Note: the PDK is modified. The flow below ran on IHP SG13G2 with a modified .lib file, in which the cells' delays, pin capacitances and power were randomly rescaled. The results are therefore not those of the original IHP SG13G2. The other PDK files (.lef, .gds, wire RC) are unchanged.

--- src/rtl/ekf_stage_sched.sv ---
// ekf_stage_sched: arbitrates PRD/NEW/UPD requests and sequences one stage at a time into PE_config.
// Optional per-stage watchdog is built only when STAGE_WDT_EN is defined.
module ekf_stage_sched #(
    parameter int ROW_LEN   = 10,
    parameter int MAX_LM    = 500,
    parameter int WDT_DW    = 16,
    parameter int WDT_LIMIT = 40000
) (
    input  logic               clk,
    input  logic               sys_rst,
    input  logic [2:0]         req_val,
    input  logic [ROW_LEN-1:0] req_lm_idx,
    output logic               req_rdy,
    input  logic               lm_clr,
    output logic [2:0]         stage_val,
    input  logic [2:0]         stage_rdy,
    output logic [ROW_LEN-1:0] lm_idx,
    output logic [ROW_LEN-1:0] landmark_num,
    output logic [2:0]         done,
    output logic [1:0]         err,
    output logic               busy
);

    localparam logic [2:0]         ST_PRD   = 3'b001;
    localparam logic [2:0]         ST_NEW   = 3'b010;
    localparam logic [2:0]         ST_UPD   = 3'b100;
    localparam logic [ROW_LEN-1:0] MAX_LM_W = ROW_LEN'(MAX_LM);

    // The landmark count must fit its port and the watchdog limit must fit its counter.
    if (MAX_LM >= (1 << ROW_LEN) || WDT_LIMIT < 1 || WDT_LIMIT > (1 << WDT_DW)) begin : g_cfg_check
        $error("ekf_stage_sched: parameter out of range");
    end

    typedef enum logic [1:0] {
        IDLE      = 2'd0,
        ISSUE     = 2'd1,
        WAIT_DONE = 2'd2,
        DONE      = 2'd3
    } state_t;

    state_t             state;
    state_t             state_nx;
    logic [2:0]         stage_oh;
    logic [2:0]         win;
    logic               pe_ready;
    logic               accept;
    logic               req_ok;
    logic               accept_ok;
    logic               accept_bad;
    logic               in_stage;
    logic               wdt_abort;
    logic [2:0]         stage_val_nx;
    logic [2:0]         done_nx;
    logic [1:0]         err_nx;
    logic [ROW_LEN-1:0] lm_num_nx;
    logic [ROW_LEN-1:0] lm_idx_nx;

    function automatic logic [2:0] arb_pick(input logic [2:0] r);
        if (r[0]) return ST_PRD;
        if (r[2]) return ST_UPD;
        if (r[1]) return ST_NEW;
        return 3'b000;
    endfunction

    function automatic logic [ROW_LEN-1:0] sat_inc(input logic [ROW_LEN-1:0] v);
        return (v >= MAX_LM_W) ? MAX_LM_W : v + 1'b1;
    endfunction

    assign pe_ready   = (stage_rdy == 3'b111);
    assign in_stage   = (state == ISSUE) || (state == WAIT_DONE);
    assign busy       = (state != IDLE);
    // A pending clear takes the IDLE cycle, so no request is taken alongside it.
    assign req_rdy    = sys_rst & (state == IDLE) & pe_ready & ~lm_clr;
    assign win        = arb_pick(req_val);
    assign accept     = req_rdy & (|req_val);
    assign accept_ok  = accept & req_ok;
    assign accept_bad = accept & ~req_ok;

    always_comb begin
        req_ok = 1'b1;
        case (win)
            ST_UPD:  req_ok = (req_lm_idx < landmark_num);
            ST_NEW:  req_ok = (landmark_num < MAX_LM_W);
            default: req_ok = 1'b1;
        endcase
    end

`ifdef STAGE_WDT_EN
    localparam logic [WDT_DW-1:0] WDT_LAST = WDT_DW'(WDT_LIMIT - 1);

    logic [WDT_DW-1:0] wdt_cnt;

    // Zero on the first ISSUE cycle, so the abort lands WDT_LIMIT cycles after entry.
    always_ff @(posedge clk or negedge sys_rst) begin
        if (!sys_rst) begin
            wdt_cnt <= '0;
        end else if (in_stage) begin
            wdt_cnt <= wdt_cnt + 1'b1;
        end else begin
            wdt_cnt <= '0;
        end
    end

    assign wdt_abort = in_stage && (wdt_cnt == WDT_LAST);
`else
    assign wdt_abort = 1'b0;
`endif

    always_ff @(posedge clk or negedge sys_rst) begin
        if (!sys_rst) begin
            state <= IDLE;
        end else begin
            state <= state_nx;
        end
    end

    always_comb begin
        state_nx = state;
        case (state)
            IDLE: begin
                if (accept_ok) state_nx = ISSUE;
            end
            ISSUE: begin
                if (wdt_abort)      state_nx = IDLE;
                else if (!pe_ready) state_nx = WAIT_DONE;
            end
            WAIT_DONE: begin
                if (wdt_abort)     state_nx = IDLE;
                else if (pe_ready) state_nx = DONE;
            end
            DONE: begin
                state_nx = IDLE;
            end
            default: begin
                state_nx = IDLE;
            end
        endcase
    end

    always_comb begin
        stage_val_nx = 3'b000;
        done_nx      = 3'b000;
        err_nx       = 2'b00;
        lm_num_nx    = landmark_num;
        lm_idx_nx    = lm_idx;
        case (state)
            IDLE: begin
                if (lm_clr) lm_num_nx = '0;
                if (accept_bad) err_nx = 2'b01;
                if (accept_ok) begin
                    stage_val_nx = win;
                    if (win == ST_UPD)      lm_idx_nx = req_lm_idx;
                    else if (win == ST_NEW) lm_idx_nx = landmark_num;
                end
            end
            ISSUE: begin
                // Hold the request until PE_config is seen busy.
                if (!wdt_abort && pe_ready) stage_val_nx = stage_oh;
            end
            WAIT_DONE: begin
                if (!wdt_abort && pe_ready) begin
                    done_nx = stage_oh;
                    if (stage_oh == ST_NEW) lm_num_nx = sat_inc(landmark_num);
                end
            end
            default: begin
            end
        endcase
        if (wdt_abort) err_nx = 2'b10;
    end

    always_ff @(posedge clk or negedge sys_rst) begin
        if (!sys_rst) begin
            stage_oh     <= '0;
            stage_val    <= '0;
            lm_idx       <= '0;
            landmark_num <= '0;
            done         <= '0;
            err          <= '0;
        end else begin
            if (accept_ok) stage_oh <= win;
            stage_val    <= stage_val_nx;
            lm_idx       <= lm_idx_nx;
            landmark_num <= lm_num_nx;
            done         <= done_nx;
            err          <= err_nx;
        end
    end

endmodule
--- config.mk ---
export PLATFORM = ihp-sg13g2
export DESIGN_NAME = ekf_stage_sched
export DESIGN_NICKNAME = d
export VERILOG_FILES = /design/src/rtl/ekf_stage_sched.sv
export SDC_FILE = /design/constraint.sdc
export NUM_CORES = 1
export LEC_CHECK = 0
export ABC_AREA = 1
export BUFFER_PORTS_ARGS = -buffer_cell sg13g2_buf_2
export CAP_MARGIN = 25
export CORE_MARGIN = 18
export CORE_UTILIZATION = 55
export DETAILED_ROUTE_END_ITERATION = 7
export LIB_FILES = /design/modified/sg13g2_stdcell_typ_1p20V_25C.lib
export PLACE_DENSITY = 0.83
export SYNTH_ARGS = -nofsm -noshare
export SYNTH_HDL_FRONTEND = slang
export SYNTH_SLANG_ARGS = --single-unit
--- constraint.sdc ---
create_clock -name clk -period 4 [get_ports clk]
set_clock_uncertainty 0.1 [all_clocks]
set_input_delay 0.4 -clock clk [delete_from_list [all_inputs] [get_ports clk]]
set_output_delay 0.4 -clock clk [all_outputs]
set_load 0.1 [all_outputs]
--- ihp-sg13g2_excerpts/config.mk ---
# Excerpt of ihp-sg13g2/config.mk
# A value set with ?= is a default, which the design's own settings replace.
export DONT_USE_CELLS += \
sg13g2_lgcp_1 \
sg13g2_sighold \
sg13g2_slgcp_1 \
sg13g2_dfrbp_2
export IO_PLACER_V ?= Metal2
export IO_PLACER_H ?= Metal3
export CORE_MARGIN ?= 17.5
export PLACE_DENSITY ?= 0.65
export MIN_ROUTING_LAYER    ?= Metal2
export MAX_ROUTING_LAYER    ?= Metal5
--- ihp-sg13g2_excerpts/tech.lef ---
# Excerpt of ihp-sg13g2/lef/sg13g2_tech.lef
LAYER Metal2
  TYPE ROUTING ;
  DIRECTION VERTICAL ;
  PITCH 0.48 ;
  WIDTH 0.20 ;
END Metal2
LAYER Metal3
  TYPE ROUTING ;
  DIRECTION HORIZONTAL ;
  PITCH 0.42 ;
  WIDTH 0.20 ;
END Metal3
LAYER Metal4
  TYPE ROUTING ;
  DIRECTION VERTICAL ;
  PITCH 0.48 ;
  WIDTH 0.20 ;
END Metal4
LAYER Metal5
  TYPE ROUTING ;
  DIRECTION HORIZONTAL ;
  PITCH 0.42 ;
  WIDTH 0.20 ;
END Metal5
# Excerpt of ihp-sg13g2/lef/sg13g2_stdcell.lef
SITE CoreSite
  CLASS CORE ;
  SIZE 0.48 BY 3.78 ;
END CoreSite
--- ihp-sg13g2_excerpts/setRC.tcl ---
# Excerpt of ihp-sg13g2/setRC.tcl
# kohm/um and pF/um, for estimates until the routed wires are extracted.
set_layer_rc -layer Metal2 -resistance 2.53519E-03 -capacitance 1.69121E-04
set_layer_rc -layer Metal3 -resistance 1.54329E-03 -capacitance 1.82832E-04
set_layer_rc -layer Metal4 -resistance 6.31424E-04 -capacitance 1.66454E-04
set_layer_rc -layer Metal5 -resistance 6.84051E-04 -capacitance 8.57431E-05
set_wire_rc -signal -resistance 2.07259E-03 -capacitance 1.73072E-04
set_wire_rc -clock -resistance 2.48603E-03 -capacitance 1.44812E-04
--- ihp-sg13g2_excerpts/modified/cells.lib ---
/* modified .lib: these are not the original PDK's values */
/* An excerpt, not the whole library; the values are the modified ones that the flow read. Cells:
   for some kinds of gate, the type with the most instances after synthesis of run 1. Some cells of
   the worst setup path after layout of run 1 are included. Some of that path's arcs have their
   delay table, with only the index points near the path's slews and loads. Further tables are
   examples, with their first few index points only. Everything else is left out. */
/* /design/modified/sg13g2_stdcell_typ_1p20V_25C.lib (modified) */
library (sg13g2_stdcell_typ_1p20V_25C) {
  delay_model : table_lookup;
  capacitive_load_unit (1,pf);
  leakage_power_unit : "1pW";
  time_unit : "1ns";
  voltage_unit : "1V";
  nom_voltage : 1.2;
  power_lut_template (POWER_7x7ds1) {
    variable_1 : input_transition_time;
    variable_2 : total_output_net_capacitance;
  }
  lu_table_template (TIMING_DELAY_7x7ds1) {
    variable_1 : input_net_transition;
    variable_2 : total_output_net_capacitance;
  }
  power_lut_template (passive_POWER_7x1ds1) {
    variable_1 : input_transition_time;
  }
  cell (sg13g2_a21oi_1) {
    area : 9.072;
    cell_leakage_power : 76.6996;
    pin (Y) {
      direction : "output";
      function : "!((A1*A2)+B1)";
      max_capacitance : 0.3;
      timing () {
        related_pin : "A1";
        timing_sense : negative_unate;
        timing_type : combinational;
        cell_rise (TIMING_DELAY_7x7ds1) {
          index_1 ("0.0186, 0.0966, 0.174");
          index_2 ("0.001, 0.0234, 0.039");
          values ( \
            "0.0384664, 0.146536, 0.220364", \
            "0.0595712, 0.173153, 0.247328", \
            "0.071124, 0.195531, 0.270649" \
          );
        }
      }
    }
    pin (A1) {
      direction : "input";
      capacitance : 0.00331531;
    }
    pin (A2) {
      direction : "input";
      capacitance : 0.00335444;
    }
    pin (B1) {
      direction : "input";
      capacitance : 0.00316612;
    }
  }
  cell (sg13g2_and2_1) {
    area : 9.072;
    cell_leakage_power : 89.4465;
    pin (X) {
      direction : "output";
      function : "(A*B)";
      max_capacitance : 0.3;
      timing () {
        related_pin : "A";
        timing_sense : positive_unate;
        timing_type : combinational;
        cell_rise (TIMING_DELAY_7x7ds1) {
          index_1 ("0.0186, 0.0966, 0.174");
          index_2 ("0.001, 0.0234");
          values ( \
            "0.0755791, 0.153993", \
            "0.112275, 0.191799", \
            "0.136357, 0.216822" \
          );
        }
      }
    }
    pin (A) {
      direction : "input";
      capacitance : 0.00249171;
    }
    pin (B) {
      direction : "input";
      capacitance : 0.0024854;
    }
  }
  cell (sg13g2_buf_1) {
    area : 7.2576;
    cell_leakage_power : 87.1504;
    pin (X) {
      direction : "output";
      function : "A";
      max_capacitance : 0.3;
    }
    pin (A) {
      direction : "input";
      capacitance : 0.00199178;
    }
  }
  cell (sg13g2_buf_2) {
    area : 9.072;
    pin (X) {
      direction : "output";
      function : "A";
      max_capacitance : 0.6;
      timing () {
        related_pin : "A";
        timing_sense : positive_unate;
        timing_type : combinational;
        cell_rise (TIMING_DELAY_7x7ds1) {
          index_1 ("0.174, 0.3294");
          index_2 ("0.078, 0.1296");
          values ( \
            "0.360688, 0.471553", \
            "0.420094, 0.530313" \
          );
        }
      }
    }
    pin (A) {
      direction : "input";
      capacitance : 0.00230495;
    }
  }
  cell (sg13g2_dfrbpq_1) {
    area : 48.9888;
    cell_leakage_power : 479.885;
    pin (Q) {
      direction : "output";
      function : "IQ";
      max_capacitance : 0.3;
      timing () {
        related_pin : "CLK";
        timing_sense : non_unate;
        timing_type : rising_edge;
        cell_fall (TIMING_DELAY_7x7ds1) {
          index_1 ("0.0186, 0.0966");
          index_2 ("0.001, 0.0234, 0.039");
          values ( \
            "0.157371, 0.2133, 0.248606", \
            "0.195732, 0.25179, 0.287235" \
          );
        }
      }
    }
    pin (CLK) {
      direction : "input";
      capacitance : 0.00290816;
      internal_power () {
        rise_power (passive_POWER_7x1ds1) {
          index_1 ("0.0186, 0.0966, 0.174");
          values ( \
            "0.0134771, 0.0130058, 0.013038" \
          );
        }
      }
    }
    pin (D) {
      direction : "input";
      capacitance : 0.0014906;
    }
    pin (RESET_B) {
      direction : "input";
      capacitance : 0.00534099;
    }
    ff (IQ,IQN) {
      clear : "RESET_B'";
      clocked_on : "CLK";
      next_state : "D";
    }
  }
  cell (sg13g2_inv_1) {
    area : 5.4432;
    cell_leakage_power : 41.5821;
    pin (Y) {
      direction : "output";
      function : "!(A)";
      max_capacitance : 0.3;
      internal_power () {
        related_pin : "A";
        rise_power (POWER_7x7ds1) {
          index_1 ("0.0186, 0.0966");
          index_2 ("0.001, 0.0234");
          values ( \
            "0.00182204, 0.00234304", \
            "0.0018215, 0.00205302" \
          );
        }
      }
    }
    pin (A) {
      direction : "input";
      capacitance : 0.00212191;
    }
  }
  cell (sg13g2_inv_2) {
    area : 7.2576;
    pin (Y) {
      direction : "output";
      function : "!(A)";
      max_capacitance : 0.6;
      timing () {
        related_pin : "A";
        timing_sense : negative_unate;
        timing_type : combinational;
        cell_fall (TIMING_DELAY_7x7ds1) {
          index_1 ("0.0186, 0.0966, 0.174");
          index_2 ("0.001, 0.0468");
          values ( \
            "0.0197252, 0.0817003", \
            "0.0390086, 0.133664", \
            "0.0489769, 0.172357" \
          );
        }
      }
    }
    pin (A) {
      direction : "input";
      capacitance : 0.00419941;
    }
  }
  cell (sg13g2_nand2_1) {
    area : 7.2576;
    cell_leakage_power : 77.1833;
    pin (Y) {
      direction : "output";
      function : "!(A*B)";
      max_capacitance : 0.3;
      timing () {
        related_pin : "A";
        timing_sense : negative_unate;
        timing_type : combinational;
        cell_rise (TIMING_DELAY_7x7ds1) {
          index_1 ("0.0186, 0.0966, 0.174");
          index_2 ("0.001, 0.0234, 0.039");
          values ( \
            "0.0243083, 0.0929405, 0.139203", \
            "0.046765, 0.138579, 0.186491", \
            "0.0579719, 0.17474, 0.228374" \
          );
        }
      }
      internal_power () {
        related_pin : "B";
        rise_power (POWER_7x7ds1) {
          index_1 ("0.0186, 0.0966");
          index_2 ("0.001, 0.0234");
          values ( \
            "0.00197569, 0.00212513", \
            "0.00182118, 0.00198725" \
          );
        }
      }
    }
    pin (A) {
      direction : "input";
      capacitance : 0.00256848;
    }
    pin (B) {
      direction : "input";
      capacitance : 0.00265053;
    }
  }
  cell (sg13g2_nor2_1) {
    area : 7.2576;
    cell_leakage_power : 97.0205;
    pin (Y) {
      direction : "output";
      function : "!(A+B)";
      max_capacitance : 0.3;
    }
    pin (A) {
      direction : "input";
      capacitance : 0.00340556;
    }
    pin (B) {
      direction : "input";
      capacitance : 0.00326935;
    }
  }
  cell (sg13g2_nor2_2) {
    area : 10.8864;
    pin (Y) {
      direction : "output";
      function : "!(A+B)";
      max_capacitance : 0.3;
      timing () {
        related_pin : "A";
        timing_sense : negative_unate;
        timing_type : combinational;
        cell_rise (TIMING_DELAY_7x7ds1) {
          index_1 ("0.0186, 0.0966");
          index_2 ("0.001, 0.0234");
          values ( \
            "0.0527888, 0.142312", \
            "0.0840557, 0.183443" \
          );
        }
      }
    }
    pin (A) {
      direction : "input";
      capacitance : 0.00649972;
    }
    pin (B) {
      direction : "input";
      capacitance : 0.00627684;
    }
  }
  cell (sg13g2_nor4_2) {
    area : 21.7728;
    pin (Y) {
      direction : "output";
      function : "!(A+B+C+D)";
      max_capacitance : 0.6;
      timing () {
        related_pin : "C";
        timing_sense : negative_unate;
        timing_type : combinational;
        cell_rise (TIMING_DELAY_7x7ds1) {
          index_1 ("0.0186, 0.0966, 0.174");
          index_2 ("0.001, 0.0468");
          values ( \
            "0.122596, 0.491118", \
            "0.154321, 0.526123", \
            "0.175647, 0.558669" \
          );
        }
      }
    }
    pin (A) {
      direction : "input";
      capacitance : 0.00644995;
    }
    pin (B) {
      direction : "input";
      capacitance : 0.00640322;
    }
    pin (C) {
      direction : "input";
      capacitance : 0.00635271;
    }
    pin (D) {
      direction : "input";
      capacitance : 0.00619805;
    }
  }
  cell (sg13g2_o21ai_1) {
    area : 9.072;
    cell_leakage_power : 130.439;
    pin (Y) {
      direction : "output";
      function : "!((A1+A2)*B1)";
      max_capacitance : 0.3;
      timing () {
        related_pin : "A1";
        timing_sense : negative_unate;
        timing_type : combinational;
        cell_rise (TIMING_DELAY_7x7ds1) {
          index_1 ("0.0186, 0.0966");
          index_2 ("0.001, 0.0234");
          values ( \
            "0.0655047, 0.219154", \
            "0.0934413, 0.250911" \
          );
        }
      }
    }
    pin (A1) {
      direction : "input";
      capacitance : 0.00337155;
    }
    pin (A2) {
      direction : "input";
      capacitance : 0.0033406;
    }
    pin (B1) {
      direction : "input";
      capacitance : 0.00320963;
    }
  }
  cell (sg13g2_or2_2) {
    area : 10.8864;
    cell_leakage_power : 196.699;
    pin (X) {
      direction : "output";
      function : "(A+B)";
      max_capacitance : 0.6;
      timing () {
        related_pin : "A";
        timing_sense : positive_unate;
        timing_type : combinational;
        cell_rise (TIMING_DELAY_7x7ds1) {
          index_1 ("0.0186, 0.0966");
          index_2 ("0.001, 0.0468");
          values ( \
            "0.0772298, 0.160297", \
            "0.125422, 0.20938" \
          );
        }
      }
    }
    pin (A) {
      direction : "input";
      capacitance : 0.00189119;
    }
    pin (B) {
      direction : "input";
      capacitance : 0.0017584;
    }
  }
  cell (sg13g2_tielo) {
    area : 7.2576;
    cell_leakage_power : 60.1619;
    pin (L_LO) {
      direction : "output";
      function : "0";
    }
  }
}
The following results are with the modified .lib, not the original.
Cells and area after synthesis of run 1, for the excerpt's cell types
Instances and area: nand2_1 (count 62, area 450.0 um^2); inv_1 (count 35, area 190.5 um^2); dfrbpq_1 (count 31, area 1518.7 um^2); o21ai_1 (count 21, area 190.5 um^2); a21oi_1 (count 13, area 117.9 um^2); inv_2 (count 5, area 36.3 um^2); nor2_1 (count 4, area 29.0 um^2); buf_1 (count 3, area 21.8 um^2); nor2_2 (count 2, area 21.8 um^2); nor4_2 (count 1, area 21.8 um^2); or2_2 (count 1, area 10.9 um^2); and2_1 (count 1, area 9.1 um^2); tielo (count 1, area 7.3 um^2); other types (10) (count 52, area 562.2 um^2); all cells (count 232, area 3187.7 um^2).

Cell delays on the worst setup path of the routed design of run 1
Loads are pin plus wire capacitance. Wire resistance can move a delay away from a plain table lookup.

Path kind: reg-to-output. Launch clock arrival: 0.3422 ns.

Arc by arc: dfrbpq_1 (pins CLK to Q, transitions rise to fall, input wire delay 0.0000 ns, slew at the input 0.0549 ns, fanout 4, load 0.0195 pF, arc delay 0.2212 ns); nor2_2 (pins A to Y, transitions fall to rise, input wire delay 0.0002 ns, slew at the input 0.0688 ns, fanout 2, load 0.0118 pF, arc delay 0.1190 ns); inv_2 (pins A to Y, transitions rise to fall, input wire delay 0.0002 ns, slew at the input 0.0935 ns, fanout 2, load 0.0110 pF, arc delay 0.0585 ns); nor4_2 (pins C to Y, transitions fall to rise, input wire delay 0.0001 ns, slew at the input 0.0392 ns, fanout 3, load 0.0171 pF, arc delay 0.2606 ns); buf_2 (pins A to X, transitions rise to rise, input wire delay 0.0004 ns, slew at the input 0.2774 ns, fanout 1, load 0.1044 pF, arc delay 0.4552 ns).

Arrival time: 1.4598 ns. Data required time: 3.5000 ns. Setup slack: 2.0402 ns.

The following results are with the modified .lib, not the original.
==> impl_metrics.csv, run 1 <==
group,metric,value,unit
timing,hold_viol,0,
setup_path,crit_type,"reg -> out",
floorplanning,ioPinCount,49,
drt,dr_wl_metal3,2430,um
synth,synthDistinctLibCells,23,
drt,drtPass1Iterations,4,
cts,cts_setup_buffers,0,
global_routing,grt_pass1_wl,9180,um
layout,nets,315,
timing,fmax,510,MHz
pwr,leakage,0.120,uW
cts,cts_tree,"done",
timing,relSlewSlack,86.4,%
timing,setup_viol,0,
cts,root_buffer,"buf_4",
drt,num_vias,1549,
floorplanning,core_area,5450,sq um
setup_path,slowest_stage,"buf_2",
global_routing,gr-total-overflow,0,
synth,ys_ff_latch,31,
cts,cts_buffer_depth,2,
synth,synth_cells,232,
placement,dp_hpwl,4690,um
synth,synth_compound_area_share,12.2,%
cts,cts_resized,0,
setup_path,crit_fanout,4,
synth,seq_area_frac_synth,47.6,%
global_routing,grt_max_degree,9,
synth,synth_comb_area_leader,"simple AND/OR/NAND/NOR gates",
setup_path,cp_num_buf_inv,2,
timing,tightest_slew,0.340,ns
setup_path,crit_chain,"nor2_2, inv_2, nor4_2, buf_2",
synth,yosysTopAreaCellShare,47.6,%
drt,dr_wl_metal4,70,um
layout,n_fill_cell,286,
setup_path,worst_setup_path_start_kind,"register",
global_routing,grt_pass1_vias,1610,
placement,portBuffers,46,
floorplanning,fp-row-count,19,
drt,wirelength_metal2,3170,um
timing,fin_hold_ws,0.187,ns
cts,cts_sinks,31,
timing,finalCritPeriodShare,49.0,%
layout,multi_input_area,1330,sq um
synth,ys.flop_type,"dfrbpq_1",
cts,cts_made_buffers,9,
hold_path,min-delay-path-class,"in -> reg",
drt,drc,0,
layout,areaGrowthSynthToFinish,18.2,%
cts,cts-htree-levels,3,
layout,drive_gt1_share,27.5,%
setup_path,crit_path_start,"state[0]",
drt,viasPerCell,5.25,
setup_path,r2r_start,"landmark_num[2]",
setup_path,cpPeakStageDelay,0.46,ns
floorplanning,die_x,112,um
synth,post_synth_instance_area,3190,sq um
drt,wl,5660,um
synth,muxShareOfSynthArea,0,%
timing,rsz0062_at_grt,"no",
placement,gp_congestion,0.526,
run_status,status,"completed",
synth,yosys.area_share.simple,29.4,%
floorplanning,initial_core_util,58.5,%
setup_path,end_kind,"output port",
cts,holdBufCountCts,0,
drt,first_iter_violations,92,
synth,avgSynthCellArea,13.7,sq um
synth,synthXorXnorAreaFrac,0,%
setup_path,arrival,1.46,ns
synth,yosys_warnings,1,
cts,worstSkewPairLatency,0.35,ns
layout,design_area,3770,sq um
layout,antenna_cells,0,
pwr,irDropWorstVdd,4870,uV
global_routing,antenna_found_initial,0,
pwr,power_density,277,nW/um^2
layout,final_cell_mix,"62 x nand2_1, 46 x buf_2, 35 x inv_1",
layout,seqCellArea,1520,sq um
drt,ant_nets,0,
timing,drv_fanout,0,
cts,cts.clk_slew.worst_paths,0.06,ns
timing,final-max-slew-violation-count,0,
layout,final_common_cell,"nand2_1",
timing,setup_tns,0,ns
placement,place_area,3620,sq um
drt,wl_per_cell,19.2,um
pwr,power,1050,uW
global_routing,grtUsageTotal,6.69,%
setup_path,cp.required,3.50,ns
floorplanning,num_tap_cells,0,
timing,finalCriticalPeriod,1.96,ns
setup_path,critPathTopFamily,"buffers and inverters",
synth,synth.largest_area_cell,"dfrbpq_1",
hold_path,hold_start,"req_val[0]",
floorplanning,die_y,112,um
synth,synth.area.top_cells,"dfrbpq_1 48%, nand2_1 14%, inv_1 6.0%, o21ai_1 6.0%, nand3_1 5.7%",
floorplanning,dieArea,12600,sq um
job,timing.max_cap.violations,0,
[layout make-up]
type / instances / share of cell area [%]
Sequential cell: 31 / 40.3
Inverter: 43 / 7.08
Clock buffer: 10 / 3.85
Tie cell: 2 / 0.385
Multi-Input combinational cell: 152 / 35.2
Timing Repair Buffer: 57 / 13.2
[state kept, by name, indices dropped and copies added (netlist names)]
register	cells
done	3
err	1
state	2
stage_oh	3
lm_idx	10
landmark_num	9
stage_val	3
[per-layer routing]
layer / vias up / global-route usage [%] / share of wire [%]
Metal1: 886 / - / -
Metal5: - / 0 / 0
Metal2: 649 / 17.2 / 56
Metal4: 0 / 0 / 1.2
Metal3: 14 / 10.4 / 43
[tightest hold or removal path: stages]
cell and delay (ns):
buf_2 0.11, nand2_2 0.05, o21ai_1 0.04
[Yosys cell counts, types with 2 or more instances]
library cell  instances
inv_1                35
inv_4                 2
buf_8                 2
nand3_1              20
nor2_2                2
buf_1                 3
inv_2                 5
nand4_1               4
o21ai_1              21
a21oi_1              13
nand2b_1              3
nor2_1                4
dfrbpq_1             31
a22oi_1               6
nand2_2              12
nand2_1              62
[cell families (layout without fill, tap and decap cells)]
kind of cell / Yosys count / count (layout)
buffers and inverters: 48 / 110
AND/OR/NAND/NOR: 111 / 111
AO/OA/AOI/OAI: 41 / 41
flip-flops: 31 / 31
other: 1 / 2
[power by group]
part	internal, uW	switching (uW)	total (uW)
Sequential	566	19.6	585
Combinational	68.1	148	216
Clock	176	67.7	244
[path summary, 6_finish.rpt]
| kind | to | cells after the start | slack [ns] |
|---|---|---|---|
| worst max-delay path | req_rdy | 4 | 2.04 |
| worst min-delay path | stage_oh[0] | 3 | 0.19 |
| worst max register to register | stage_val[1] | 15 | 2.40 |
| worst min register to register | lm_idx[1] | 2 | 0.20 |
| max in group asynchronous | stage_val[2] | 3 | 2.68 |
| min in group asynchronous | landmark_num[1] | 1 | 0.23 |
[per-stage QoR]
step | setup WS (ns) | instances | util, %
2_1_floorplan | 1.63 | 233 | -
3_3_place_gp | 2.12 | 285 | 66.5
3_5_place_dp | 2.09 | 285 | 66.5
4_1_cts | 2.00 | 295 | 69.2
5_1_grt | 1.89 | 295 | 69.2
6_report | 2.04 | 295 | 69.2
Note: power is estimated with default switching activity, not from simulation.
==> run 2, diff against run 1 <==
--- a/config.mk
+++ b/config.mk
@@ -5,14 +5,14 @@
 export SDC_FILE = /design/constraint.sdc
 export NUM_CORES = 1
 export LEC_CHECK = 0
-export ABC_AREA = 1
+export ABC_AREA = 0
 export BUFFER_PORTS_ARGS = -buffer_cell sg13g2_buf_2
 export CAP_MARGIN = 25
 export CORE_MARGIN = 18
-export CORE_UTILIZATION = 55
+export CORE_UTILIZATION = 48
 export DETAILED_ROUTE_END_ITERATION = 7
 export LIB_FILES = /design/modified/sg13g2_stdcell_typ_1p20V_25C.lib
-export PLACE_DENSITY = 0.83
+export PLACE_DENSITY = 0.77
 export SYNTH_ARGS = -nofsm -noshare
 export SYNTH_HDL_FRONTEND = slang
 export SYNTH_SLANG_ARGS = --single-unit
==> constraint.sdc (replaced) <==
create_clock -name clk -period 1.6 [get_ports clk]
set_clock_uncertainty 0.1 [all_clocks]
set_input_delay 0.16 -clock clk [delete_from_list [all_inputs] [get_ports clk]]
set_output_delay 0.16 -clock clk [all_outputs]
set_load 0.1 [all_outputs]
The following results are with the modified .lib, not the original.
==> impl_metrics.csv, run 2 <==
group,metric,value,unit
setup_path,slowest_stage,"nor3_2",
synth,post_synth_instance_area,3120,sq um
timing,hold_viol,0,
drt,dr_wl_metal4,183,um
setup_path,arrival,1.71,ns
floorplanning,num_tap_cells,0,
floorplanning,dieArea,13600,sq um
setup_path,r2r_cells,6,
drt,ant_nets,0,
synth,avgSynthCellArea,15.6,sq um
layout,largest_reg_flops,10,
synth,synth.largest_area_cell,"dfrbpq_1",
synth,synthDistinctLibCells,28,
floorplanning,ioPinCount,49,
synth,synthXorXnorAreaFrac,0.465,%
drt,first_iter_violations,78,
synth,yosys.area_share.simple,22.7,%
timing,setup_tns,0,ns
global_routing,grt_pass1_wl,9450,um
pwr,swShare,18.1,%
timing,final-max-slew-violation-count,0,
drt,wl_per_cell,21.3,um
floorplanning,die_x,117,um
cts,cts_tree,"done",
setup_path,cp.required,1.75,ns
cts,cts_sinks,31,
layout,final_common_cell,"buf_2",
layout,final_util,62.3,%
setup_path,crit_cells,6,
pwr,p_int,2070,uW
timing,relSlewSlack,86.0,%
global_routing,antenna_found_initial,0,
setup_path,reg2reg_slack,0.04,ns
timing,finalCritPeriodShare,97.7,%
placement,place_area,3680,sq um
layout,regMostFlops,"lm_idx",
layout,final_cell_mix,"49 x buf_2, 35 x o21ai_1, 29 x buf_1",
setup_path,crit_path_start,"state[0]",
cts,root_buffer,"buf_4",
placement,dp_hpwl,4710,um
hold_path,min-delay-path-class,"in -> reg",
layout,antenna_cells,0,
drt,dr_wl_metal3,2480,um
pwr,irDropWorstVdd,7880,uV
drt,wirelength_metal2,3380,um
setup_path,cp_num_buf_inv,1,
pwr,clkPwrFrac,27.3,%
setup_path,cpPeakStageDelay,0.25,ns
drt,viasPerCell,5.52,
layout,nets,300,
synth,yosys_warnings,1,
setup_path,reg2reg_to,"lm_idx[6]",
timing,drv_fanout,0,
timing,fmax,640,MHz
pwr,comb_power_share,18.1,%
layout,design_area,3960,sq um
synth,muxShareOfSynthArea,6.39,%
layout,areaGrowthSynthToFinish,26.9,%
pwr,leakage,0.171,uW
global_routing,grtUsageTotal,6.20,%
timing,rsz0062_at_grt,"yes",
floorplanning,die_y,117,um
setup_path,crit_chain,"or2_2, nor4_2, nand3b_1, nor3_2, buf_2, mux2_1",
setup_path,r2r_start,"state[0]",
global_routing,gr-total-overflow,0,
synth,synth.area.top_cells,"dfrbpq_1 49%, o21ai_1 10%, mux2_1 6.4%, nor2_1 5.1%, nand2_1 4.9%",
placement,portBuffers,46,
synth,seq_area_frac_synth,48.6,%
run_status,status,"completed",
floorplanning,core_area,6360,sq um
synth,ys_ff_latch,31,
timing,finalCriticalPeriod,1.56,ns
cts,worstSkewPairLatency,0.36,ns
setup_path,crit_fanout,3,
timing,setup_viol,0,
cts,cts_made_buffers,9,
setup_path,end_kind,"register",
synth,yosysMostFrequentCell,"o21ai_1",
synth,yosys-top-cells-count,"35 x o21ai_1, 31 x dfrbpq_1, 22 x nor2_1, 21 x nand2_1, 16 x inv_1",
global_routing,grt_max_degree,9,
pwr,pwr-share-seq,54.6,%
pwr,p_switching,456,uW
drt,drtPass1Iterations,4,
placement,dpl_worst_slack,-0.0597,ns
floorplanning,fp-row-count,21,
synth,yosysTopAreaCellShare,48.6,%
floorplanning,initial_core_util,49.1,%
synth,synth_cells,200,
drt,drc,0,
timing,tightest_slew,0.351,ns
pwr,power_density,638,nW/um^2
cts,cts-htree-levels,3,
timing,fin_hold_ws,0.0525,ns
cts,cts_buffer_depth,2,
layout,drive_gt1_share,27.7,%
drt,wl,6060,um
synth,synth_comb_area_leader,"simple AND/OR/NAND/NOR gates",
setup_path,crit_type,"reg -> reg",
timing,setup_slack,0.0367,ns
setup_path,worst_setup_path_start_kind,"register",
layout,reg_top3,"lm_idx (10), landmark_num (9)",
setup_path,critPathTopFamily,"simple AND/OR/NAND/NOR gates",
global_routing,grt_pass1_vias,1551,
cts,cts.clk_slew.worst_paths,0.06,ns
setup_path,crit_end,"lm_idx[6]",
drt,num_vias,1572,
job,timing.max_cap.violations,0,
synth,synth_compound_area_share,15.3,%
synth,ys.flop_type,"dfrbpq_1",
placement,gp_congestion,0.491,
## run 2: cell type report
cell class | instances | area [sq um]
timing repair buffer | 78 | 735
inverter | 16 | 87.1
fill | 349 | 2400
clock buffer | 15 | 181
multi-input combinational | 143 | 1410
tie | 2 | 14.5
sequential | 31 | 1540
## run 2: cell families after synthesis
kind of cell              count (synthesis)
DFF                                      31
other                                     1
AOI/OAI and AO/OA                        49
buffers and inverters                    25
xor gates and xnor gates                  1
and+or+nand+nor                          82
muxes                                    11
## run 2: worst min-delay path, delay by kind of cell
family / cells / cell delay (ns)
buffers and inverters: 2 / 0.14
muxes: 1 / 0.10
AOI/OAI and AO/OA: 1 / 0.07
## run 2: what timing repair did
action                     4_1_cts  5_1_grt
setup buffers                    4        1
setup endpoints to repair        7       20
hold endpoints to repair         2        1
hold buffers                     1        1
gates resized for setup          2        7
pin swaps                        2        5
## run 2: routing by layer
layer   global-route usage (%)  up-vias  share of wire (%)
Metal5                       0        -               0.21
Metal4                       0        3                3.0
Metal2                    16.8      673                 56
Metal1                       -      856                  -
Metal3                    9.04       40                 41
## run 2: stage by stage
step | power [uW] | std cells
6_report | 2530 | 285
2_1_floorplan | 1720 | 201
4_1_cts | 2520 | 283
5_1_grt | 2610 | 285
3_3_place_gp | 1820 | 263
3_5_place_dp | 1820 | 263
## run 2: worst min-delay path by stage
stage / slack, ns / start / end / cells past startpoint
6_report: 0.05 / req_lm_idx[2] / lm_idx[2] / 4
5_1_grt: 0.04 / req_lm_idx[2] / lm_idx[2] / 4
4_1_cts: 0.01 / req_lm_idx[0] / lm_idx[0] / 3
3_5_place_dp: 0.20 / lm_idx[9] / lm_idx[9] / 1
3_3_place_gp: 0.20 / lm_idx[9] / lm_idx[9] / 1
2_1_floorplan: 0.16 / sys_rst / done[0] / 0
## run 2: power groups by stage
stage	logic (uW)	registers, uW	clock network [uW]
global placement	418	1400	0
CTS	446	1380	700
finish	456	1380	691
floorplan	262	1460	0
global route	489	1380	734
detailed placement	423	1400	0
==> run 3, diff against run 2 <==
--- a/config.mk
+++ b/config.mk
@@ -11,6 +11,7 @@
 export CORE_MARGIN = 18
 export CORE_UTILIZATION = 48
 export DETAILED_ROUTE_END_ITERATION = 7
+export HOLD_SLACK_MARGIN = 0.1
 export LIB_FILES = /design/modified/sg13g2_stdcell_typ_1p20V_25C.lib
 export PLACE_DENSITY = 0.77
 export SYNTH_ARGS = -nofsm -noshare
The following results are with the modified .lib, not the original.
==> impl_metrics.csv, run 3 (synthesized netlist as in run 2, its figures left out) <==
group,metric,value,unit
run_status,status,"finished, violations left",
run_status,failed_checks,"setup timing",
setup_path,worst_setup_path_start_kind,"register",
floorplanning,die_x,117,um
drt,viasPerCell,5.59,
global_routing,grt_pass1_vias,1616,
layout,largest_reg_flops,10,
cts,cts_sinks,31,
cts,cts-htree-levels,3,
timing,setup_tns,-0.000538,ns
setup_path,r2r_cells,7,
floorplanning,fp-row-count,21,
timing,relSlewSlack,85.8,%
layout,final_cells,294,
setup_path,crit_fanout,8,
floorplanning,ioPinCount,49,
setup_path,r2r_start,"landmark_num[8]",
timing,final-max-slew-violation-count,0,
layout,final_common_cell,"buf_2",
drt,drtPass1Iterations,4,
drt,drc,0,
drt,first_iter_violations,105,
global_routing,gr-total-overflow,0,
timing,tightest_slew,0.356,ns
job,timing.max_cap.violations,0,
timing,finalCriticalPeriod,1.60,ns
layout,regMostFlops,"lm_idx",
pwr,p_int,2100,uW
pwr,comb_power_share,19.1,%
global_routing,grtUsageTotal,6.60,%
placement,dpl.cell_count,263,
setup_path,reg2reg_slack,-0.0005,ns
layout,design_area,4120,sq um
cts,cts_buffer_depth,2,
timing,drv_fanout,0,
hold_path,hold_depth,4,
setup_path,reg2reg_to,"lm_idx[6]",
global_routing,grt_pass1_wl,10000,um
hold_path,hold_start,"req_val[0]",
pwr,power_density,620,nW/um^2
layout,final_cell_mix,"49 x buf_2, 35 x o21ai_1, 28 x buf_1",
cts,worstSkewPairLatency,0.36,ns
cts,cts_tree,"done",
cts,cts_made_buffers,9,
floorplanning,initial_core_util,49.1,%
global_routing,antenna_found_initial,0,
layout,antenna_cells,0,
placement,portBuffers,46,
floorplanning,core_area,6360,sq um
drt,ant_nets,0,
timing,fmax,625,MHz
timing,setup_slack,-0.000538,ns
floorplanning,dieArea,13600,sq um
pwr,power,2560,uW
drt,num_vias,1644,
pwr,p_switching,458,uW
setup_path,crit_type,"reg -> reg",
pwr,clkPwrFrac,27.0,%
layout,reg_top3,"lm_idx (10), landmark_num (9)",
hold_path,holdPathEnd,"stage_oh[0]",
global_routing,grt_max_degree,9,
layout,areaGrowthSynthToFinish,32.0,%
timing,setup_viol,1,
setup_path,cp.required,1.75,ns
placement,dp_hpwl,4710,um
timing,rsz0062_at_grt,"yes",
layout,drive_gt1_share,27.2,%
placement,gp_congestion,0.491,
cts,cts.clk_slew.worst_paths,0.06,ns
setup_path,end_kind,"register",
setup_path,arrival,1.75,ns
pwr,irDropWorstVdd,6550,uV
layout,final_util,64.8,%
placement,place_area,3680,sq um
hold_path,min-delay-path-class,"in -> reg",
timing,finalCritPeriodShare,100,%
pwr,leakage,0.165,uW
cts,root_buffer,"buf_4",
pwr,swShare,17.9,%
timing,hold_viol,0,
floorplanning,die_y,117,um
pwr,pwr-share-seq,54.0,%
layout,nets,309,
drt,wl,6440,um
drt,wl_per_cell,21.9,um
floorplanning,num_tap_cells,0,
-- run 3: changes by cell type in the layout (fill, tap and decap cells not counted), sizes merged --
cell,previous run,this run
dlygate4sd3,2,12
buf,91,90
-- run 3: worst max path at each step --
stage	startpoint	endpoint	slack, ns	depth (start not counted)
2_1_floorplan	state[0]	lm_idx[0]	-1.14	5
3_3_place_gp	req_lm_idx[2]	lm_idx[2]	-0.02	8
3_5_place_dp	stage_rdy[2]	landmark_num[5]	-0.06	9
4_1_cts	state[1]	req_rdy	-0.02	4
5_1_grt	state[0]	req_rdy	-0.08	4
6_report	landmark_num[8]	lm_idx[6]	-0.0005	7
-- run 3: power groups by stage --
stage | combinational [uW] | sequential [uW] | clock [uW]
floorplan | 262 | 1460 | 0
global placement | 418 | 1400 | 0
detailed placement | 423 | 1400 | 0
CTS | 475 | 1380 | 700
global route | 522 | 1380 | 734
finish | 488 | 1380 | 690
-- run 3: critical path, cell delays in order (launching register included) --
cell and delay [ns]:
dfrbpq_2 0.25, nor2b_1 0.18, a221oi_1 0.06, a221oi_1 0.16
nor2_1 0.11, nor3_2 0.23, buf_2 0.24, mux2_1 0.16
-- run 3: metal layers --
layer / wire length (um) / share of wire [%] / GRT usage [%] / up-vias
Metal1: - / - / - / 873
Metal2: 3600 / 56 / 18.3 / 726
Metal3: 2620 / 41 / 9.35 / 45
Metal4: 224 / 3.5 / 0 / 0
Metal5: 0 / 0 / 0 / -
-- run 3: repair_timing --
item / 4_1_cts / 5_1_grt
gates cloned: 0 / 0
hold buffers: 12 / 0
setup buffers: 4 / 0
pin swaps: 2 / 4
resized for setup: 2 / 8
endpoints found under the setup margin: 7 / 21
endpoints found under the hold margin: 12 / 0
-- run 3: cell type report --
| type | instances | area (sq um) |
|---|---|---|
| clock buffer | 15 | 181 |
| timing repair buffer | 87 | 891 |
| fill | 332 | 2240 |
| inverter | 16 | 87.1 |
| tie | 2 | 14.5 |
| sequential | 31 | 1540 |
| multi-input combinational | 143 | 1410 |
-- run 3: stage by stage --
stage,setup slack (ns),hold WS (ns)
floorplan,-1.14,0.158
global placement,-0.0169,0.197
detailed placement,-0.0597,0.195
CTS,-0.0219,0.106
global route,-0.0815,0.106
finish,-0.000538,0.134
